The PDK used here is ASAP7 with modified .lib files: the timing, capacitance and power values were changed, while the .lef, .gds and wire RC files are unchanged. All results below are for the modified .lib, and differ from what the original PDK gives.

[src/rtl/mips_pkg.sv]
// Shared types and constants for the MIPS front-end pipeline stages.
package mips_pkg;

    typedef logic [31:0] addr_t;
    typedef logic [31:0] instr_t;

    localparam addr_t  RESET_PC_DEFAULT = 32'hBFC0_0000;
    localparam instr_t INSTR_NOP        = 32'h0000_0000;

    // HOLD means the skid entry is occupied and fetch is paused.
    typedef enum logic [0:0] {
        RUN  = 1'b0,
        HOLD = 1'b1
    } if_state_e;

endpackage

[src/rtl/if_skid_buf.sv]
// One-entry {instr, pc} holding register that catches a fetch return while decode stalls.
module if_skid_buf
    import mips_pkg::*;
#(
    parameter int ADDR_W  = 32,
    parameter int INSTR_W = 32
) (
    input  logic               clk,
    input  logic               rst,
    input  logic               fill,
    input  logic               drain,
    input  logic               flush,
    input  logic [INSTR_W-1:0] fill_instr,
    input  logic [ADDR_W-1:0]  fill_pc,
    output logic               valid,
    output logic [INSTR_W-1:0] instr,
    output logic [ADDR_W-1:0]  pc
);

    always_ff @(posedge clk) begin
        if (rst || flush)
            valid <= 1'b0;
        else if (fill)
            valid <= 1'b1;
        else if (drain)
            valid <= 1'b0;
    end

    // Payload is only meaningful while valid is set, so it needs no reset.
    always_ff @(posedge clk) begin
        if (fill) begin
            instr <= fill_instr;
            pc    <= fill_pc;
        end
    end

endmodule

[src/rtl/if_stage.sv]
// MIPS instruction-fetch stage: PC, 1-cycle imem requests, skid-buffered valid/ready output.
// Optional macro IF_PERF_CNT_EN adds saturating transfer/stall performance counters.
module if_stage
    import mips_pkg::*;
#(
    parameter int                ADDR_W   = 32,
    parameter int                INSTR_W  = 32,
    parameter logic [ADDR_W-1:0] RESET_PC = ADDR_W'(RESET_PC_DEFAULT)
) (
    input  logic               clk,
    input  logic               rst,
    input  logic               redirect_valid,
    input  logic [ADDR_W-1:0]  redirect_pc,
    output logic               imem_req,
    output logic [ADDR_W-1:0]  imem_addr,
    input  logic [INSTR_W-1:0] imem_rdata,
    output logic               id_valid,
    input  logic               id_ready,
    output logic [INSTR_W-1:0] id_instr,
    output logic [ADDR_W-1:0]  id_pc,
    output logic [ADDR_W-1:0]  id_pc_plus4
`ifdef IF_PERF_CNT_EN
    ,
    output logic [31:0]        perf_fetch_cnt,
    output logic [31:0]        perf_stall_cnt
`endif
);

    logic [ADDR_W-1:0]  pc;
    logic [ADDR_W-1:0]  req_pc;
    logic               inflight;
    logic               skid_valid;
    logic               skid_fill;
    logic               skid_drain;
    logic [INSTR_W-1:0] skid_instr;
    logic [ADDR_W-1:0]  skid_pc;
    if_state_e          state;
    logic               out_free;
    logic               stall_hold;
    logic               load_out;
    logic [INSTR_W-1:0] load_instr;
    logic [ADDR_W-1:0]  load_pc;
    logic               unused_ok;

    assign unused_ok  = ^redirect_pc[1:0];
    assign state      = skid_valid ? HOLD : RUN;
    assign out_free   = !id_valid || id_ready;
    assign stall_hold = id_valid && !id_ready;

    // A return that would find both the output and skid occupied is never requested.
    assign imem_req   = !rst && !redirect_valid && (state == RUN) && !(stall_hold && inflight);
    assign imem_addr  = pc;

    assign skid_fill  = !redirect_valid && inflight && !out_free;
    assign skid_drain = !redirect_valid && skid_valid && out_free;

    if_skid_buf #(
        .ADDR_W  (ADDR_W),
        .INSTR_W (INSTR_W)
    ) u_skid (
        .clk        (clk),
        .rst        (rst),
        .fill       (skid_fill),
        .drain      (skid_drain),
        .flush      (redirect_valid),
        .fill_instr (imem_rdata),
        .fill_pc    (req_pc),
        .valid      (skid_valid),
        .instr      (skid_instr),
        .pc         (skid_pc)
    );

    always_comb begin
        load_out   = 1'b0;
        load_instr = skid_instr;
        load_pc    = skid_pc;
        if (skid_drain) begin
            load_out = 1'b1;
        end else if (!redirect_valid && inflight && out_free) begin
            load_out   = 1'b1;
            load_instr = imem_rdata;
            load_pc    = req_pc;
        end
    end

    // Request stage: PC and in-flight tracking.
    always_ff @(posedge clk) begin
        if (rst) begin
            pc       <= RESET_PC;
            inflight <= 1'b0;
        end else if (redirect_valid) begin
            pc       <= {redirect_pc[ADDR_W-1:2], 2'b00};
            inflight <= 1'b0;
        end else begin
            if (imem_req)
                pc <= pc + ADDR_W'(4);
            inflight <= imem_req;
        end
    end

    always_ff @(posedge clk) begin
        if (imem_req)
            req_pc <= pc;
    end

    // Return stage: output register presented to decode.
    always_ff @(posedge clk) begin
        if (rst) begin
            id_valid    <= 1'b0;
            id_instr    <= INSTR_W'(INSTR_NOP);
            id_pc       <= '0;
            id_pc_plus4 <= '0;
        end else if (redirect_valid) begin
            id_valid <= 1'b0;
        end else if (load_out) begin
            id_valid    <= 1'b1;
            id_instr    <= load_instr;
            id_pc       <= load_pc;
            id_pc_plus4 <= load_pc + ADDR_W'(4);
        end else if (out_free) begin
            id_valid <= 1'b0;
        end
    end

`ifdef IF_PERF_CNT_EN
    always_ff @(posedge clk) begin
        if (rst) begin
            perf_fetch_cnt <= '0;
            perf_stall_cnt <= '0;
        end else begin
            if (id_valid && id_ready && (perf_fetch_cnt != '1))
                perf_fetch_cnt <= perf_fetch_cnt + 32'd1;
            if (stall_hold && (perf_stall_cnt != '1))
                perf_stall_cnt <= perf_stall_cnt + 32'd1;
        end
    end
`endif

endmodule

[config.mk]
export PLATFORM = asap7
export DESIGN_NAME = if_stage
export DESIGN_NICKNAME = d
export VERILOG_FILES = /design/src/rtl/mips_pkg.sv /design/src/rtl/if_skid_buf.sv /design/src/rtl/if_stage.sv
export SDC_FILE = /design/constraint.sdc
export NUM_CORES = 1
export LEC_CHECK = 0
export BUFFER_PORTS_ARGS = -buffer_cell BUFx2_ASAP7_75t_R
export CORE_MARGIN = 1
export CORE_UTILIZATION = 64
export CORNER = TC
export CTS_BUF_LIST = BUFx8_ASAP7_75t_R
export CTS_CLUSTER_DIAMETER = 25
export DETAILED_ROUTE_END_ITERATION = 8
export PLACE_DENSITY_LB_ADDON = 0.12
export REMOVE_ABC_BUFFERS = 1
export SYNTH_ARGS = -nofsm -noshare
export SYNTH_HDL_FRONTEND = slang
export SYNTH_HIERARCHICAL = 1
export SYNTH_MINIMUM_KEEP_SIZE = 0
export SYNTH_SLANG_ARGS = --single-unit
export TC_NLDM_LIB_FILES = /design/modified/asap7sc7p5t_AO_RVT_TT_nldm_211120.lib /design/modified/asap7sc7p5t_INVBUF_RVT_TT_nldm_220122.lib /design/modified/asap7sc7p5t_OA_RVT_TT_nldm_211120.lib /design/modified/asap7sc7p5t_SIMPLE_RVT_TT_nldm_211120.lib /design/modified/asap7sc7p5t_SEQ_RVT_TT_nldm_220123.lib
[constraint.sdc]
# times in ps, capacitances in fF
create_clock -name clk -period 650 [get_ports clk]
set_input_delay 32.5 -clock clk [delete_from_list [all_inputs] [get_ports clk]]
set_output_delay 32.5 -clock clk [all_outputs]
set_load 0.5 [all_outputs]
[asap7_excerpts/config.mk]
# Some lines of asap7/config.mk
# A value set with ?= is a default, which the design's own settings replace.
export DONT_USE_CELLS          = *x1p*_ASAP7* *xp*_ASAP7*
export DONT_USE_CELLS          += SDF* ICG*
export MIN_ROUTING_LAYER       ?= M2
export MIN_CLK_ROUTING_LAYER   ?= M4
export MAX_ROUTING_LAYER       ?= M7
[asap7_excerpts/tech.lef]
# Some lines of asap7/lef/asap7_tech_1x_201209.lef
LAYER M1
  TYPE ROUTING ;
  DIRECTION VERTICAL ;
  PITCH 0.036 ;
  WIDTH 0.018 ;
END M1
LAYER M2
  TYPE ROUTING ;
  DIRECTION HORIZONTAL ;
  WIDTH 0.018 ;
  PITCH 0.045 0.036 ;
END M2
LAYER M3
  TYPE ROUTING ;
  DIRECTION VERTICAL ;
  PITCH 0.036 ;
  WIDTH 0.018 ;
END M3
LAYER M4
  TYPE ROUTING ;
  DIRECTION HORIZONTAL ;
  PITCH 0.048 ;
  WIDTH 0.024 ;
END M4
LAYER M5
  TYPE ROUTING ;
  DIRECTION VERTICAL ;
  PITCH 0.048 ;
  WIDTH 0.024 ;
END M5
LAYER M6
  TYPE ROUTING ;
  DIRECTION HORIZONTAL ;
  PITCH 0.064 ;
  WIDTH 0.032 ;
END M6
LAYER M7
  TYPE ROUTING ;
  DIRECTION VERTICAL ;
  PITCH 0.064 ;
  WIDTH 0.032 ;
  TYPE ROUTING ;
  DIRECTION VERTICAL ;
END M7
# Some lines of asap7/lef/asap7sc7p5t_28_R_1x_220121a.lef
SITE asap7sc7p5t
  CLASS CORE ;
  SIZE 0.054 BY 0.270 ;
END asap7sc7p5t
[asap7_excerpts/setRC.tcl]
# Some lines of asap7/setRC.tcl
# Resistance in kohm and capacitance in fF, per um of wire. Final timing uses extracted values instead.
set_layer_rc -layer M2 -resistance 4.62311E-02 -capacitance 1.84542E-01
set_layer_rc -layer M3 -resistance 3.63251E-02 -capacitance 1.53955E-01
set_layer_rc -layer M4 -resistance 2.03083E-02 -capacitance 1.89434E-01
set_layer_rc -layer M5 -resistance 1.93005E-02 -capacitance 1.71593E-01
set_layer_rc -layer M6 -resistance 1.18619E-02 -capacitance 1.76146E-01
set_layer_rc -layer M7 -resistance 1.25311E-02 -capacitance 1.47030E-01
set_wire_rc -signal -resistance 3.23151E-02 -capacitance 1.73323E-01
set_wire_rc -clock -resistance 5.13971E-02 -capacitance 1.44549E-01
[asap7_excerpts/modified/cells.lib]
/* modified .lib (not the original values) */
/* Excerpt of the modified library that the flow read. Cells: for some kinds of gate, the type with
   the most total area after synthesis (run 1). Some cells of the worst setup path after layout (run
   1) are included. Some of that path's arcs have their delay table, with only the index points near
   the path's slews and loads. Further tables are examples, with their first few index points only.
   All files have the units and conditions of the first. Everything else is left out. */
/* /design/modified/asap7sc7p5t_AO_RVT_TT_nldm_211120.lib (modified) */
library (asap7sc7p5t_AO_RVT_TT_nldm_211120) {
  delay_model : table_lookup;
  capacitive_load_unit (1,ff);
  leakage_power_unit : "1pW";
  time_unit : "1ps";
  voltage_unit : "1V";
  nom_voltage : 0.7;
  lu_table_template (delay_template_7x7_x1) {
    variable_1 : input_net_transition;
    variable_2 : total_output_net_capacitance;
  }
  power_lut_template (power_template_7x7_x1) {
    variable_1 : input_transition_time;
    variable_2 : total_output_net_capacitance;
  }
  cell (AO21x1_ASAP7_75t_R) {
    area : 0.08748;
    leakage_power () {
      value : 128.613;
    }
    pin (Y) {
      direction : output;
      function : "(A1 * A2) + (B)";
      timing () {
        related_pin : "A2";
        timing_sense : positive_unate;
        timing_type : combinational;
        cell_rise (delay_template_7x7_x1) {
          index_1 ("80, 160, 320");
          index_2 ("5.76, 11.52");
          values ( \
            "32.2342, 46.5202", \
            "36.7908, 50.967", \
            "42.9383, 57.0689" \
          );
        }
      }
      internal_power () {
        related_pin : "B";
        when : "(!A1 * !A2)";
        rise_power (power_template_7x7_x1) {
          index_1 ("5, 10, 20");
          index_2 ("0.72, 1.44, 2.88");
          values ( \
            "0.0545789, 0.056768, 0.0585603", \
            "0.0523325, 0.054398, 0.0562561", \
            "0.0501314, 0.0518722, 0.0542171" \
          );
        }
      }
    }
    pin (A1) {
      direction : input;
      capacitance : 0.483742;
      rise_capacitance : 0.483742;
      fall_capacitance : 0.476307;
    }
    pin (A2) {
      direction : input;
      capacitance : 0.495917;
      rise_capacitance : 0.495917;
      fall_capacitance : 0.495561;
    }
    pin (B) {
      direction : input;
      capacitance : 0.496541;
      rise_capacitance : 0.491124;
      fall_capacitance : 0.496541;
    }
  }
}
/* /design/modified/asap7sc7p5t_INVBUF_RVT_TT_nldm_220122.lib (modified) */
library (asap7sc7p5t_INVBUF_RVT_TT_nldm_211120) {
  lu_table_template (delay_template_7x7_x1) {
    variable_1 : input_net_transition;
    variable_2 : total_output_net_capacitance;
  }
  power_lut_template (power_template_7x7_x1) {
    variable_1 : input_transition_time;
    variable_2 : total_output_net_capacitance;
  }
  cell (BUFx2_ASAP7_75t_R) {
    area : 0.0729;
    leakage_power () {
      value : 242.838;
    }
    pin (Y) {
      direction : output;
      function : "A";
    }
    pin (A) {
      direction : input;
      capacitance : 0.42208;
      rise_capacitance : 0.42208;
      fall_capacitance : 0.422042;
    }
  }
  cell (BUFx3_ASAP7_75t_R) {
    area : 0.08748;
    pin (Y) {
      direction : output;
      function : "A";
      timing () {
        related_pin : "A";
        timing_sense : positive_unate;
        timing_type : combinational;
        cell_rise (delay_template_7x7_x1) {
          index_1 ("10, 20");
          index_2 ("46.08, 92.16");
          values ( \
            "51.1548, 91.3849", \
            "53.2427, 93.4685" \
          );
        }
      }
    }
    pin (A) {
      direction : input;
      capacitance : 0.497376;
      rise_capacitance : 0.497376;
      fall_capacitance : 0.497357;
    }
  }
  cell (INVx1_ASAP7_75t_R) {
    area : 0.04374;
    leakage_power () {
      value : 74.6918;
    }
    pin (Y) {
      direction : output;
      function : "!A";
      timing () {
        related_pin : "A";
        timing_sense : negative_unate;
        timing_type : combinational;
        cell_rise (delay_template_7x7_x1) {
          index_1 ("10, 20, 40, 80");
          index_2 ("1.44, 2.88, 5.76, 11.52");
          values ( \
            "12.3129, 18.3517, 30.4623, 54.528", \
            "16.1847, 22.4345, 34.405, 58.3443", \
            "21.9405, 29.9303, 42.3596, 66.2638", \
            "29.8107, 41.0651, 57.5788, 82.6304" \
          );
        }
      }
      internal_power () {
        related_pin : "A";
        rise_power (power_template_7x7_x1) {
          index_1 ("5, 10, 20");
          index_2 ("0.72, 1.44, 2.88");
          values ( \
            "0.0814559, 0.0835872, 0.085027", \
            "0.0778788, 0.0798895, 0.0805052", \
            "0.0766245, 0.0778955, 0.0804221" \
          );
        }
      }
    }
    pin (A) {
      direction : input;
      capacitance : 0.607529;
      rise_capacitance : 0.607529;
      fall_capacitance : 0.607254;
    }
  }
}
/* /design/modified/asap7sc7p5t_OA_RVT_TT_nldm_211120.lib (modified) */
library (asap7sc7p5t_OA_RVT_TT_nldm_211120) {
  lu_table_template (delay_template_7x7_x1) {
    variable_1 : input_net_transition;
    variable_2 : total_output_net_capacitance;
  }
  cell (OA211x2_ASAP7_75t_R) {
    area : 0.11664;
    leakage_power () {
      value : 229.747;
    }
    pin (Y) {
      direction : output;
      function : "(A1 * B * C) + (A2 * B * C)";
      timing () {
        related_pin : "A1";
        timing_sense : positive_unate;
        timing_type : combinational;
        cell_rise (delay_template_7x7_x1) {
          index_1 ("5, 10, 20");
          index_2 ("1.44, 2.88");
          values ( \
            "27.0912, 31.4026", \
            "28.5422, 32.859", \
            "31.7295, 36.0307" \
          );
        }
      }
    }
    pin (A1) {
      direction : input;
      capacitance : 0.541782;
      rise_capacitance : 0.536267;
      fall_capacitance : 0.541782;
    }
    pin (A2) {
      direction : input;
      capacitance : 0.573768;
      rise_capacitance : 0.573483;
      fall_capacitance : 0.573768;
    }
    pin (B) {
      direction : input;
      capacitance : 0.437131;
      rise_capacitance : 0.437131;
      fall_capacitance : 0.430179;
    }
    pin (C) {
      direction : input;
      capacitance : 0.448944;
      rise_capacitance : 0.448944;
      fall_capacitance : 0.4394;
    }
  }
}
/* /design/modified/asap7sc7p5t_SIMPLE_RVT_TT_nldm_211120.lib (modified) */
library (asap7sc7p5t_SIMPLE_RVT_TT_nldm_211120) {
  lu_table_template (delay_template_7x7_x1) {
    variable_1 : input_net_transition;
    variable_2 : total_output_net_capacitance;
  }
  cell (AND2x2_ASAP7_75t_R) {
    area : 0.08748;
    leakage_power () {
      value : 170.756;
    }
    pin (Y) {
      direction : output;
      function : "(A * B)";
    }
    pin (A) {
      direction : input;
      capacitance : 0.463993;
      rise_capacitance : 0.463993;
      fall_capacitance : 0.451299;
    }
    pin (B) {
      direction : input;
      capacitance : 0.505269;
      rise_capacitance : 0.504984;
      fall_capacitance : 0.505269;
    }
  }
  cell (AND5x1_ASAP7_75t_R) {
    area : 0.11664;
    pin (Y) {
      direction : output;
      function : "(A * B * C * D * E)";
      timing () {
        related_pin : "E";
        timing_sense : positive_unate;
        timing_type : combinational;
        cell_rise (delay_template_7x7_x1) {
          index_1 ("20, 40, 80");
          index_2 ("5.76, 11.52, 23.04");
          values ( \
            "65.7367, 90.213, 137.703", \
            "68.3915, 92.8871, 140.385", \
            "72.6383, 97.1858, 144.736" \
          );
        }
      }
    }
    pin (A) {
      direction : input;
      capacitance : 0.494836;
      rise_capacitance : 0.493001;
      fall_capacitance : 0.494836;
    }
    pin (B) {
      direction : input;
      capacitance : 0.448956;
      rise_capacitance : 0.448956;
      fall_capacitance : 0.438701;
    }
    pin (C) {
      direction : input;
      capacitance : 0.448065;
      rise_capacitance : 0.448065;
      fall_capacitance : 0.436691;
    }
    pin (D) {
      direction : input;
      capacitance : 0.449446;
      rise_capacitance : 0.449446;
      fall_capacitance : 0.437056;
    }
    pin (E) {
      direction : input;
      capacitance : 0.484823;
      rise_capacitance : 0.484823;
      fall_capacitance : 0.47147;
    }
  }
  cell (NAND2x1_ASAP7_75t_R) {
    area : 0.08748;
    leakage_power () {
      value : 156.925;
    }
    pin (Y) {
      direction : output;
      function : "(!A) + (!B)";
      timing () {
        related_pin : "A";
        timing_sense : negative_unate;
        timing_type : combinational;
        cell_rise (delay_template_7x7_x1) {
          index_1 ("5, 10, 20");
          index_2 ("0.72, 1.44");
          values ( \
            "6.33003, 8.13819", \
            "7.37642, 9.24394", \
            "9.60793, 11.4402" \
          );
        }
      }
    }
    pin (A) {
      direction : input;
      capacitance : 0.871361;
      rise_capacitance : 0.871361;
      fall_capacitance : 0.839494;
    }
    pin (B) {
      direction : input;
      capacitance : 0.871491;
      rise_capacitance : 0.870182;
      fall_capacitance : 0.871491;
    }
  }
  cell (NOR2x1_ASAP7_75t_R) {
    area : 0.08748;
    leakage_power () {
      value : 166.587;
    }
    pin (Y) {
      direction : output;
      function : "(!A * !B)";
      timing () {
        related_pin : "A";
        timing_sense : negative_unate;
        timing_type : combinational;
        cell_rise (delay_template_7x7_x1) {
          index_1 ("5, 10, 20");
          index_2 ("0.72, 1.44, 2.88");
          values ( \
            "5.7926, 7.54369, 10.9934", \
            "6.73104, 8.49596, 11.9636", \
            "8.22103, 10.1849, 13.6711" \
          );
        }
      }
    }
    pin (A) {
      direction : input;
      capacitance : 0.941278;
      rise_capacitance : 0.905918;
      fall_capacitance : 0.941278;
    }
    pin (B) {
      direction : input;
      capacitance : 0.956149;
      rise_capacitance : 0.956149;
      fall_capacitance : 0.953827;
    }
  }
  cell (OR2x2_ASAP7_75t_R) {
    area : 0.08748;
    pin (Y) {
      direction : output;
      function : "(A) + (B)";
      timing () {
        related_pin : "B";
        timing_sense : positive_unate;
        timing_type : combinational;
        cell_rise (delay_template_7x7_x1) {
          index_1 ("40, 80");
          index_2 ("11.52, 23.04, 46.08");
          values ( \
            "51.1354, 74.6772, 121.705", \
            "59.2317, 82.7968, 129.857" \
          );
        }
      }
    }
    pin (A) {
      direction : input;
      capacitance : 0.587792;
      rise_capacitance : 0.574731;
      fall_capacitance : 0.587792;
    }
    pin (B) {
      direction : input;
      capacitance : 0.604086;
      rise_capacitance : 0.604086;
      fall_capacitance : 0.602688;
    }
  }
  cell (OR3x1_ASAP7_75t_R) {
    area : 0.08748;
    leakage_power () {
      value : 93.8472;
    }
    pin (Y) {
      direction : output;
      function : "(A) + (B) + (C)";
      timing () {
        related_pin : "C";
        timing_sense : positive_unate;
        timing_type : combinational;
        cell_rise (delay_template_7x7_x1) {
          index_1 ("10, 20, 40, 80, 160");
          index_2 ("0.72, 1.44");
          values ( \
            "16.4943, 19.7338", \
            "19.7278, 22.9218", \
            "24.3544, 27.5906", \
            "30.5704, 33.8489", \
            "38.6005, 42.0419" \
          );
        }
      }
    }
    pin (A) {
      direction : input;
      capacitance : 0.68615;
      rise_capacitance : 0.68615;
      fall_capacitance : 0.683718;
    }
    pin (B) {
      direction : input;
      capacitance : 0.641552;
      rise_capacitance : 0.628422;
      fall_capacitance : 0.641552;
    }
    pin (C) {
      direction : input;
      capacitance : 0.641884;
      rise_capacitance : 0.627529;
      fall_capacitance : 0.641884;
    }
  }
  cell (TIELOx1_ASAP7_75t_R) {
    area : 0.04374;
    leakage_power () {
      value : 3.39396;
    }
    pin (L) {
      direction : output;
      function : "0";
    }
  }
  cell (XNOR2x2_ASAP7_75t_R) {
    area : 0.16038;
    leakage_power () {
      value : 224.71;
    }
    pin (Y) {
      direction : output;
      function : "(A * B) + (!A * !B)";
      timing () {
        related_pin : "A";
        timing_sense : positive_unate;
        timing_type : combinational;
        when : "B";
        cell_rise (delay_template_7x7_x1) {
          index_1 ("5, 10");
          index_2 ("1.44, 2.88");
          values ( \
            "14.7471, 17.2359", \
            "15.5247, 18.0131" \
          );
        }
      }
    }
    pin (A) {
      direction : input;
      capacitance : 0.894843;
      rise_capacitance : 0.890922;
      fall_capacitance : 0.894843;
    }
    pin (B) {
      direction : input;
      capacitance : 0.86512;
      rise_capacitance : 0.86512;
      fall_capacitance : 0.768908;
    }
  }
}
/* /design/modified/asap7sc7p5t_SEQ_RVT_TT_nldm_220123.lib (modified) */
library (asap7sc7p5t_SEQ_RVT_TT_nldm_220123) {
  lu_table_template (delay_template_7x7) {
    variable_1 : input_net_transition;
    variable_2 : total_output_net_capacitance;
  }
  power_lut_template (passive_power_template_7x1) {
    variable_1 : input_transition_time;
  }
  cell (DFFHQNx1_ASAP7_75t_R) {
    area : 0.2916;
    leakage_power () {
      value : 303.253;
    }
    pin (QN) {
      direction : output;
      function : "IQN";
      timing () {
        related_pin : "CLK";
        timing_sense : non_unate;
        timing_type : rising_edge;
        cell_fall (delay_template_7x7) {
          index_1 ("5, 10");
          index_2 ("1.44, 2.88");
          values ( \
            "45.5662, 53.0504", \
            "47.1299, 54.6148" \
          );
        }
      }
    }
    pin (CLK) {
      direction : input;
      capacitance : 0.379789;
      rise_capacitance : 0.379574;
      fall_capacitance : 0.379789;
      internal_power () {
        when : "(!D * !QN)";
        fall_power (passive_power_template_7x1) {
          index_1 ("5, 10");
          values ( \
            "0.522192, 0.519069" \
          );
        }
      }
    }
    pin (D) {
      direction : input;
      capacitance : 0.447058;
      rise_capacitance : 0.447058;
      fall_capacitance : 0.444565;
    }
    ff (IQN,IQNN) {
      clocked_on : "CLK";
      next_state : "!D";
    }
  }
}
Results with the modified .lib:
### The excerpt's cells in the synthesized netlist (run 1)

Cells by type
* DFFHQNx1: count 221, total area 64.444 um^2
* AO21x1: count 124, total area 10.848 um^2
* INVx1: count 248, total area 10.848 um^2
* NOR2x1: count 108, total area 9.448 um^2
* OA211x2: count 78, total area 9.098 um^2
* AND2x2: count 88, total area 7.698 um^2
* BUFx2: count 105, total area 7.654 um^2
* OR3x1: count 74, total area 6.474 um^2
* NAND2x1: count 43, total area 3.762 um^2
* OR2x2: count 38, total area 3.324 um^2
* XNOR2x2: count 9, total area 1.443 um^2
* AND5x1: count 12, total area 1.400 um^2
* BUFx3: count 8, total area 0.700 um^2
* TIELOx1: count 1, total area 0.044 um^2
* types not in the excerpt (22): count 287, total area 36.989 um^2
* all cells: count 1444, total area 174.173 um^2

### Worst setup path after layout (run 1), arc by arc

Extracted parasitics: loads include the wires, and delays are computed at the effective capacitance, not at the whole load.

* path type: flip-flop to flip-flop
* launch clock arrival: 49.8 ps

Arcs
* DFFHQNx1: timing arc CLK->QN, transitions rise->fall, wire delay to the input 0.0 ps, input transition 9.5 ps, fanout 2, output load 1.61 fF, cell delay 47.8 ps
* INVx1: timing arc A->Y, transitions fall->rise, wire delay to the input 0.0 ps, input transition 23.6 ps, fanout 6, output load 4.92 fF, cell delay 32.1 ps
* OR2x2: timing arc B->Y, transitions rise->rise, wire delay to the input 0.5 ps, input transition 51.5 ps, fanout 28, output load 25.10 fF, cell delay 77.2 ps
* OR3x1: timing arc C->Y, transitions rise->rise, wire delay to the input 9.1 ps, input transition 129.3 ps, fanout 1, output load 0.52 fF, cell delay 34.6 ps
* BUFx3: timing arc A->Y, transitions rise->rise, wire delay to the input 0.0 ps, input transition 11.3 ps, fanout 63, output load 48.46 fF, cell delay 46.2 ps
* AO21x1: timing arc A2->Y, transitions rise->rise, wire delay to the input 6.0 ps, input transition 109.1 ps, fanout 10, output load 7.74 fF, cell delay 38.0 ps
* AND5x1: timing arc B->Y, transitions rise->rise, wire delay to the input 1.5 ps, input transition 47.6 ps, fanout 6, output load 6.38 fF, cell delay 70.9 ps
* AND5x1: timing arc E->Y, transitions rise->rise, wire delay to the input 1.4 ps, input transition 70.0 ps, fanout 1, output load 0.67 fF, cell delay 49.9 ps
* OR3x1: timing arc C->Y, transitions rise->rise, wire delay to the input 0.0 ps, input transition 17.7 ps, fanout 1, output load 0.51 fF, cell delay 18.0 ps

* arrival time: 483.2 ps
* data required time: 689.7 ps
* path slack: 206.5 ps

Results with the modified .lib:
==> results of run 1 <==
==> what timing repair did <==
item                                    CTS  global route
hold buffers                             36             2
endpoints found under the setup margin    0             0
endpoints found under the hold margin    36             2
==> layout make-up <==
cell class / instances / area, um^2 / share of cell area (%)
multi-input cells: 853 / 88.5 / 45.9
flip-flops and latches: 221 / 64.4 / 33.4
repair buffers: 245 / 18.2 / 9.45
inverters: 248 / 10.9 / 5.65
clock buffers: 36 / 6.30 / 3.26
well taps: 120 / 3.50 / 1.81
clock inverters: 17 / 0.933 / 0.483
tie cells: 4 / 0.175 / 0.0907
==> sequential cells by signal, summed over array words and instances, names as in the netlist <==
signal        cells
id_pc            32
u_skid/valid      1
u_skid/instr     32
id_valid          1
id_pc_plus4      30
u_skid/pc        32
req_pc           30
inflight          1
imem_addr        30
id_instr         32
==> report_power, final <==
group / switching, mW / internal (mW)
combinational: 0.104 / 0.0707
sequential: 0.0275 / 0.418
clock: 0.128 / 0.120
==> Yosys cell counts (all sizes together) <==
cell type and count:
OA31 7, NAND2 43, AND5 12, OAI22 2
OA222 2, DFFHQN 221, XOR2 3, AO31 17
NOR2 108, AO22 10, AND3 21, OA211 78
OR4 22, AO32 20, OR2 38, AO221 7
OR5 15, XNOR2 9, OA22 2, NOR3 7
OA21 63, OR3 74, NAND3 3, AND4 20
OAI21 23, AOI211 10, AND2 88, INV 248
BUF 121, AOI21 19, TIELO 1, AO21 124
AOI22 6
==> how the worst max path moves through the flow <==
stage                 startpoint         endpoint  slack [ps]  depth (start not counted)
global route        u_skid/valid  id_pc_plus4[28]         197                          8
global placement    u_skid/valid  id_pc_plus4[28]         215                          8
finish              u_skid/valid  id_pc_plus4[28]         207                          8
detailed placement  u_skid/valid  id_pc_plus4[28]         210                          8
CTS                 u_skid/valid  id_pc_plus4[28]         214                          8
floorplan               inflight     u_skid/valid         -44                          4
==> metal layers <==
metal | part of all wire (%) | global-route usage [%] | vias to the layer above
M1 | - | - | 5146
M3 | 46 | 23.4 | 775
M5 | 2.4 | 1.99 | 0
M4 | 11 | 3.06 | 114
M2 | 40 | 29.5 | 6773
M7 | 0 | 0 | -
M6 | 0 | 0 | 0
==> worst register-to-register path, stage by stage (launching register included) <==
cell and delay, ps:
DFFHQNx1 48, INVx1 32, OR2x2 78, OR3x1 44, BUFx3 46, AO21x1 44
AND5x1 72, AND5x1 51, OR3x1 18
==> per-stage QoR <==
| stage | hold slack [ps] | util, % |
|---|---|---|
| floorplan | 26.0 | - |
| global placement | 42.9 | 68.6 |
| detailed placement | 44.0 | 68.6 |
| CTS | 0.391 | 72.3 |
| global route | 0.105 | 72.3 |
| finish | 2.30 | 72.3 |
==> cell families after synthesis <==
family / after synthesis / share of synthesized area [%]
AND/OR/NAND/NOR: 451 / 23.9
AO/OA/AOI/OAI: 390 / 25.8
buffers and inverters: 369 / 12.2
flip-flops: 221 / 37.0
XOR/XNOR: 12 / 1.10
other: 1 / 0.0251
==> flow_metrics.tcl, run 1 <==
set metrics [dict create \
    outcome "complete, no violations" \
    drc 0 \
    rows 60 \
    fmax_ghz 2.25 \
    clock_skew_ps 2.84 \
    cts_resized 0 \
    synth_seq_area_share_pct 37.0 \
    avgSynthCellArea_um2 0.121 \
    hpwl_um 2410 \
    reg2reg_slack_ps 207 \
    area_delta_synth_final_pct 10.8 \
    synthesis.area_um2 174 \
    r2r-end "id_pc_plus4[28]" \
    wire_per_inst_um 1.99 \
    post-place-ws_ps 210 \
    clkTransAtPathRegs_ps 10 \
    grt_pass1_vias 11700 \
    power_density_nw_per_um2 4500 \
    cp-end-kind "flip-flop" \
    yosys.area.top_type "DFFHQNx1" \
    setup_ws_ps 207 \
    cts_buffer_depth 3 \
    drt_first_pass_iters 4 \
    worstSetupStartpointType "flip-flop" \
    layout.nets 1670 \
    min_to "imem_addr[3]" \
    dr_wl_m3_um 1610 \
    clkSinkCount 221 \
    antenna_cells 0 \
    vias 12800 \
    via_per_inst 7.34 \
    stdcell_area_um2 193 \
    wl_m2_um 1400 \
    synthCells 1444 \
    post-layout-total-power_mw 0.868 \
    gr-total-overflow 0 \
    cts_buffers 29 \
    whs_path_depth 4 \
    maxCapViolations 0 \
    gp_congestion 0.544 \
    tightest_slew_ps 217 \
    grt_pass1_wl_um 5550 \
    routed_wirelength_um 3480 \
    fillerInstances 1451 \
    final_max_slew_viol_count 0 \
    critPathKind "reg2reg" \
    slew_headroom_pct 32.3 \
    crit_arrival_ps 483 \
    placed_area_um2 183 \
    synth.area.top_cells "DFFHQNx1, AO21x1, INVx1, NOR2x1, OA211x2" \
    setup-violations-final 0 \
    leakage_nw 233 \
    dieArea_um2 342 \
    die_w_um 18.5 \
    finalCriticalPeriod_ps 443 \
    htreeDepth 1 \
    grt_max_degree 85 \
    layout-drive-gt1-share_pct 36.9 \
    final_cells 1744 \
    ir_drop_mv 2.77 \
    critPathBufInv 2 \
    clk_latency_ps 50 \
    cp.required_ps 690 \
    finalCritPeriodShare_pct 68.2 \
    most-common-layout-cells "INVx1, BUFx2, DFFHQNx1" \
    ant_nets 0 \
    drtIter0Drc 305 \
    start_util_pct 65.3 \
    cts_setup_buffers 0 \
    yosys_warnings 33 \
    rsz0062_at_grt "no" \
    crit_fanout 63 \
    setup_tns_ps 0 \
    hold_viol 0 \
    reg2reg_from "u_skid/valid" \
    synth-seq-cells 221 \
    io_pins 198 \
    hold_class "in2reg" \
    critPathMaxStageDelay_ps 77 \
    min_from "redirect_pc[3]" \
    critical-path-top-delay-family "simple AND/OR/NAND/NOR gates" \
    cts_tree "done" \
    worstRegToRegCells 8 \
    io_buffers 193 \
    synth_cell_types 36 \
    clockRootBuffer "BUFx8" \
    cp_slowest_cell "OR2x2" \
    layout_commonest_cell "INVx1" \
    path_cells "INVx1, OR2x2, OR3x1, BUFx3, AO21x1, AND5x1, AND5x1, OR3x1" \
    grt.total_usage_pct 11.9 \
    die_y_um 18.5 \
    dp.cells 1653 \
    m4_length_um 377 \
    core_area_um2 267 \
    synth_top_area_share_pct 37.0 \
]
No activity file was read; power rests on OpenSTA's default activity.
==> run 2: changes to the inputs <==
--- a/config.mk
+++ b/config.mk
@@ -7,7 +7,7 @@
 export LEC_CHECK = 0
 export BUFFER_PORTS_ARGS = -buffer_cell BUFx2_ASAP7_75t_R
 export CORE_MARGIN = 1
-export CORE_UTILIZATION = 64
+export CORE_UTILIZATION = 54
 export CORNER = TC
 export CTS_BUF_LIST = BUFx8_ASAP7_75t_R
 export CTS_CLUSTER_DIAMETER = 25
==> constraint.sdc (replaced) <==
# times in ps, capacitances in fF
create_clock -name clk -period 405 [get_ports clk]
set_input_delay 20.25 -clock clk [delete_from_list [all_inputs] [get_ports clk]]
set_output_delay 20.25 -clock clk [all_outputs]
set_load 0.5 [all_outputs]
Results with the modified .lib:
==> run 2 against run 1 <==
Against the previous run: clock skew increased by 0.12 ps; non-clock buffer count rose by 89; first-iteration DRC count down 4.9%; setup slack worse by 170 ps; sequential cell count is the same; via count grew 1.6%; combinational power increased by 69%; core utilization down 9.6 points; largest cell class unchanged.
==> flow_metrics.tcl, run 2 (same netlist as run 1, synthesis figures left out) <==
set metrics [dict create \
    die_y_um 20.0 \
    clk_latency_ps 51 \
    post-layout-total-power_mw 1.41 \
    htreeDepth 1 \
    slew_headroom_pct 61.6 \
    setup_tns_ps 0 \
    hold_viol 0 \
    grt_pass1_wl_um 5900 \
    core_area_um2 319 \
    leakage_nw 248 \
    top_layer "M5" \
    tightest_slew_ps 123 \
    cpMostUsedCell "AND5x1" \
    gr-total-overflow 0 \
    placed_area_um2 185 \
    p_sw_mw 0.417 \
    finalCritPeriodShare_pct 91.4 \
    antenna_cells 0 \
    p_int_mw 0.995 \
    fmax_ghz 2.70 \
    cp_slowest_cell "AND5x1" \
    most-common-layout-cells "BUFx2, INVx1, DFFHQNx1" \
    layout.nets 1759 \
    layout_commonest_cell "BUFx2" \
    rsz0062_at_grt "no" \
    cts_buffer_depth 3 \
    p_sw_share_pct 29.5 \
    drc 0 \
    hold_class "in2reg" \
    cp.depth 7 \
    worstRegToRegCells 7 \
    grt_pass1_vias 11900 \
    stdcell_area_um2 200 \
    layout-drive-gt1-share_pct 40.0 \
    cts_buffers 29 \
    critPathMaxStageDelay_ps 70 \
    drt_first_pass_iters 4 \
    final_max_slew_viol_count 0 \
    grt_max_degree 70 \
    ant_nets 0 \
    area_delta_synth_final_pct 15.1 \
    outcome "complete, no violations" \
    ir_drop_mv 1.97 \
    clkSinkCount 221 \
    critPathKind "reg2reg" \
    clockPowerShare_pct 28.5 \
    routed_wirelength_um 3690 \
    finalCriticalPeriod_ps 370 \
    clock_skew_ps 2.96 \
    clockRootBuffer "BUFx8" \
    critPathBufInv 1 \
    hpwl_um 2590 \
    fillerInstances 1758 \
    m4_length_um 334 \
    p_seq_share_pct 50.7 \
    wl_m2_um 1570 \
    gp_congestion 0.567 \
    cts_tree "done" \
    maxCapViolations 0 \
    whs_path_depth 4 \
    clkTransAtPathRegs_ps 9 \
    crit_fanout 10 \
    drtIter0Drc 290 \
    via_per_inst 7.06 \
    cp.required_ps 444 \
    crit_arrival_ps 409 \
    die_w_um 20.0 \
    vias 13000 \
    rows 66 \
    combPwrFrac_pct 20.8 \
    worstSetupStartpointType "flip-flop" \
    start_util_pct 54.5 \
    critical-path-top-delay-family "simple AND/OR/NAND/NOR gates" \
    whs_ps 1.69 \
    dp.cells 1679 \
    dieArea_um2 398 \
    grt.total_usage_pct 11.0 \
    setup-violations-final 0 \
    final_cells 1844 \
    power_density_nw_per_um2 7040 \
    io_pins 198 \
    cp-end-kind "flip-flop" \
    io_buffers 193 \
    path_cells "INVx1, OR2x2, OA31x2, OA222x2, AND5x1, AND5x1, OR3x1" \
    wire_per_inst_um 2.00 \
    dr_wl_m3_um 1690 \
]
## run 2: changes by cell type in the layout (fill, tap and decap cells not counted)
cell	delta
BUFx8	+2
INVx2	-4
INVx1	+2
BUFx3	+8
INVx5	-1
BUFx2	+75
BUFx6f	+6
## run 2: layout make-up
cell class / count / area [um^2] / share of cell area [%]
multi-input combinational: 853 / 88.5 / 44.1
sequential: 221 / 64.4 / 32.1
timing repair buffer: 334 / 25.3 / 12.6
inverter: 248 / 10.9 / 5.45
clock buffer: 38 / 6.65 / 3.32
tap: 132 / 3.85 / 1.92
clock inverter: 14 / 0.671 / 0.335
tie: 4 / 0.175 / 0.0873
## run 2: layer usage
layer	global-route usage, %	up-vias
M1	-	5323
M2	27.8	6850
M3	21.0	730
M4	2.53	114
M5	2.19	0
M6	0	0
M7	0	-
## run 2: power by group through the flow
stage	sequential [mW]	combinational (mW)	clock [mW]
6_report	0.715	0.294	0.403
5_1_grt	0.719	0.314	0.430
4_1_cts	0.715	0.293	0.407
3_5_place_dp	0.726	0.277	0
3_3_place_gp	0.726	0.275	0
2_1_floorplan	0.720	0.216	0
## run 2: final timing paths
check | end | from | slack, ps
hold reg to reg | req_pc[31] | req_pc[31] | 45
hold / removal | imem_addr[11] | redirect_pc[11] | 2
setup reg to reg | id_pc_plus4[28] | u_skid/valid | 35
setup / recovery | id_pc_plus4[28] | u_skid/valid | 35
## run 2: per-stage QoR
step	util, %	setup WS [ps]
after floorplan	-	-289
after global placement	57.9	38.1
after detailed placement	57.9	32.7
after CTS	62.5	35.6
after global routing	62.8	24.3
final	62.8	34.9
## run 2: what timing repair did
| action | 4_1_cts | 5_1_grt |
|---|---|---|
| gates resized for setup | 0 | 0 |
| hold endpoints to repair | 43 | 11 |
| setup buffers | 0 | 0 |
| hold buffers | 102 | 11 |
## run 2: worst min-delay path, cell delays in order
cell and delay [ps]:
BUFx2 10, INVx1 6, OA222x2 22, NOR2x1 5
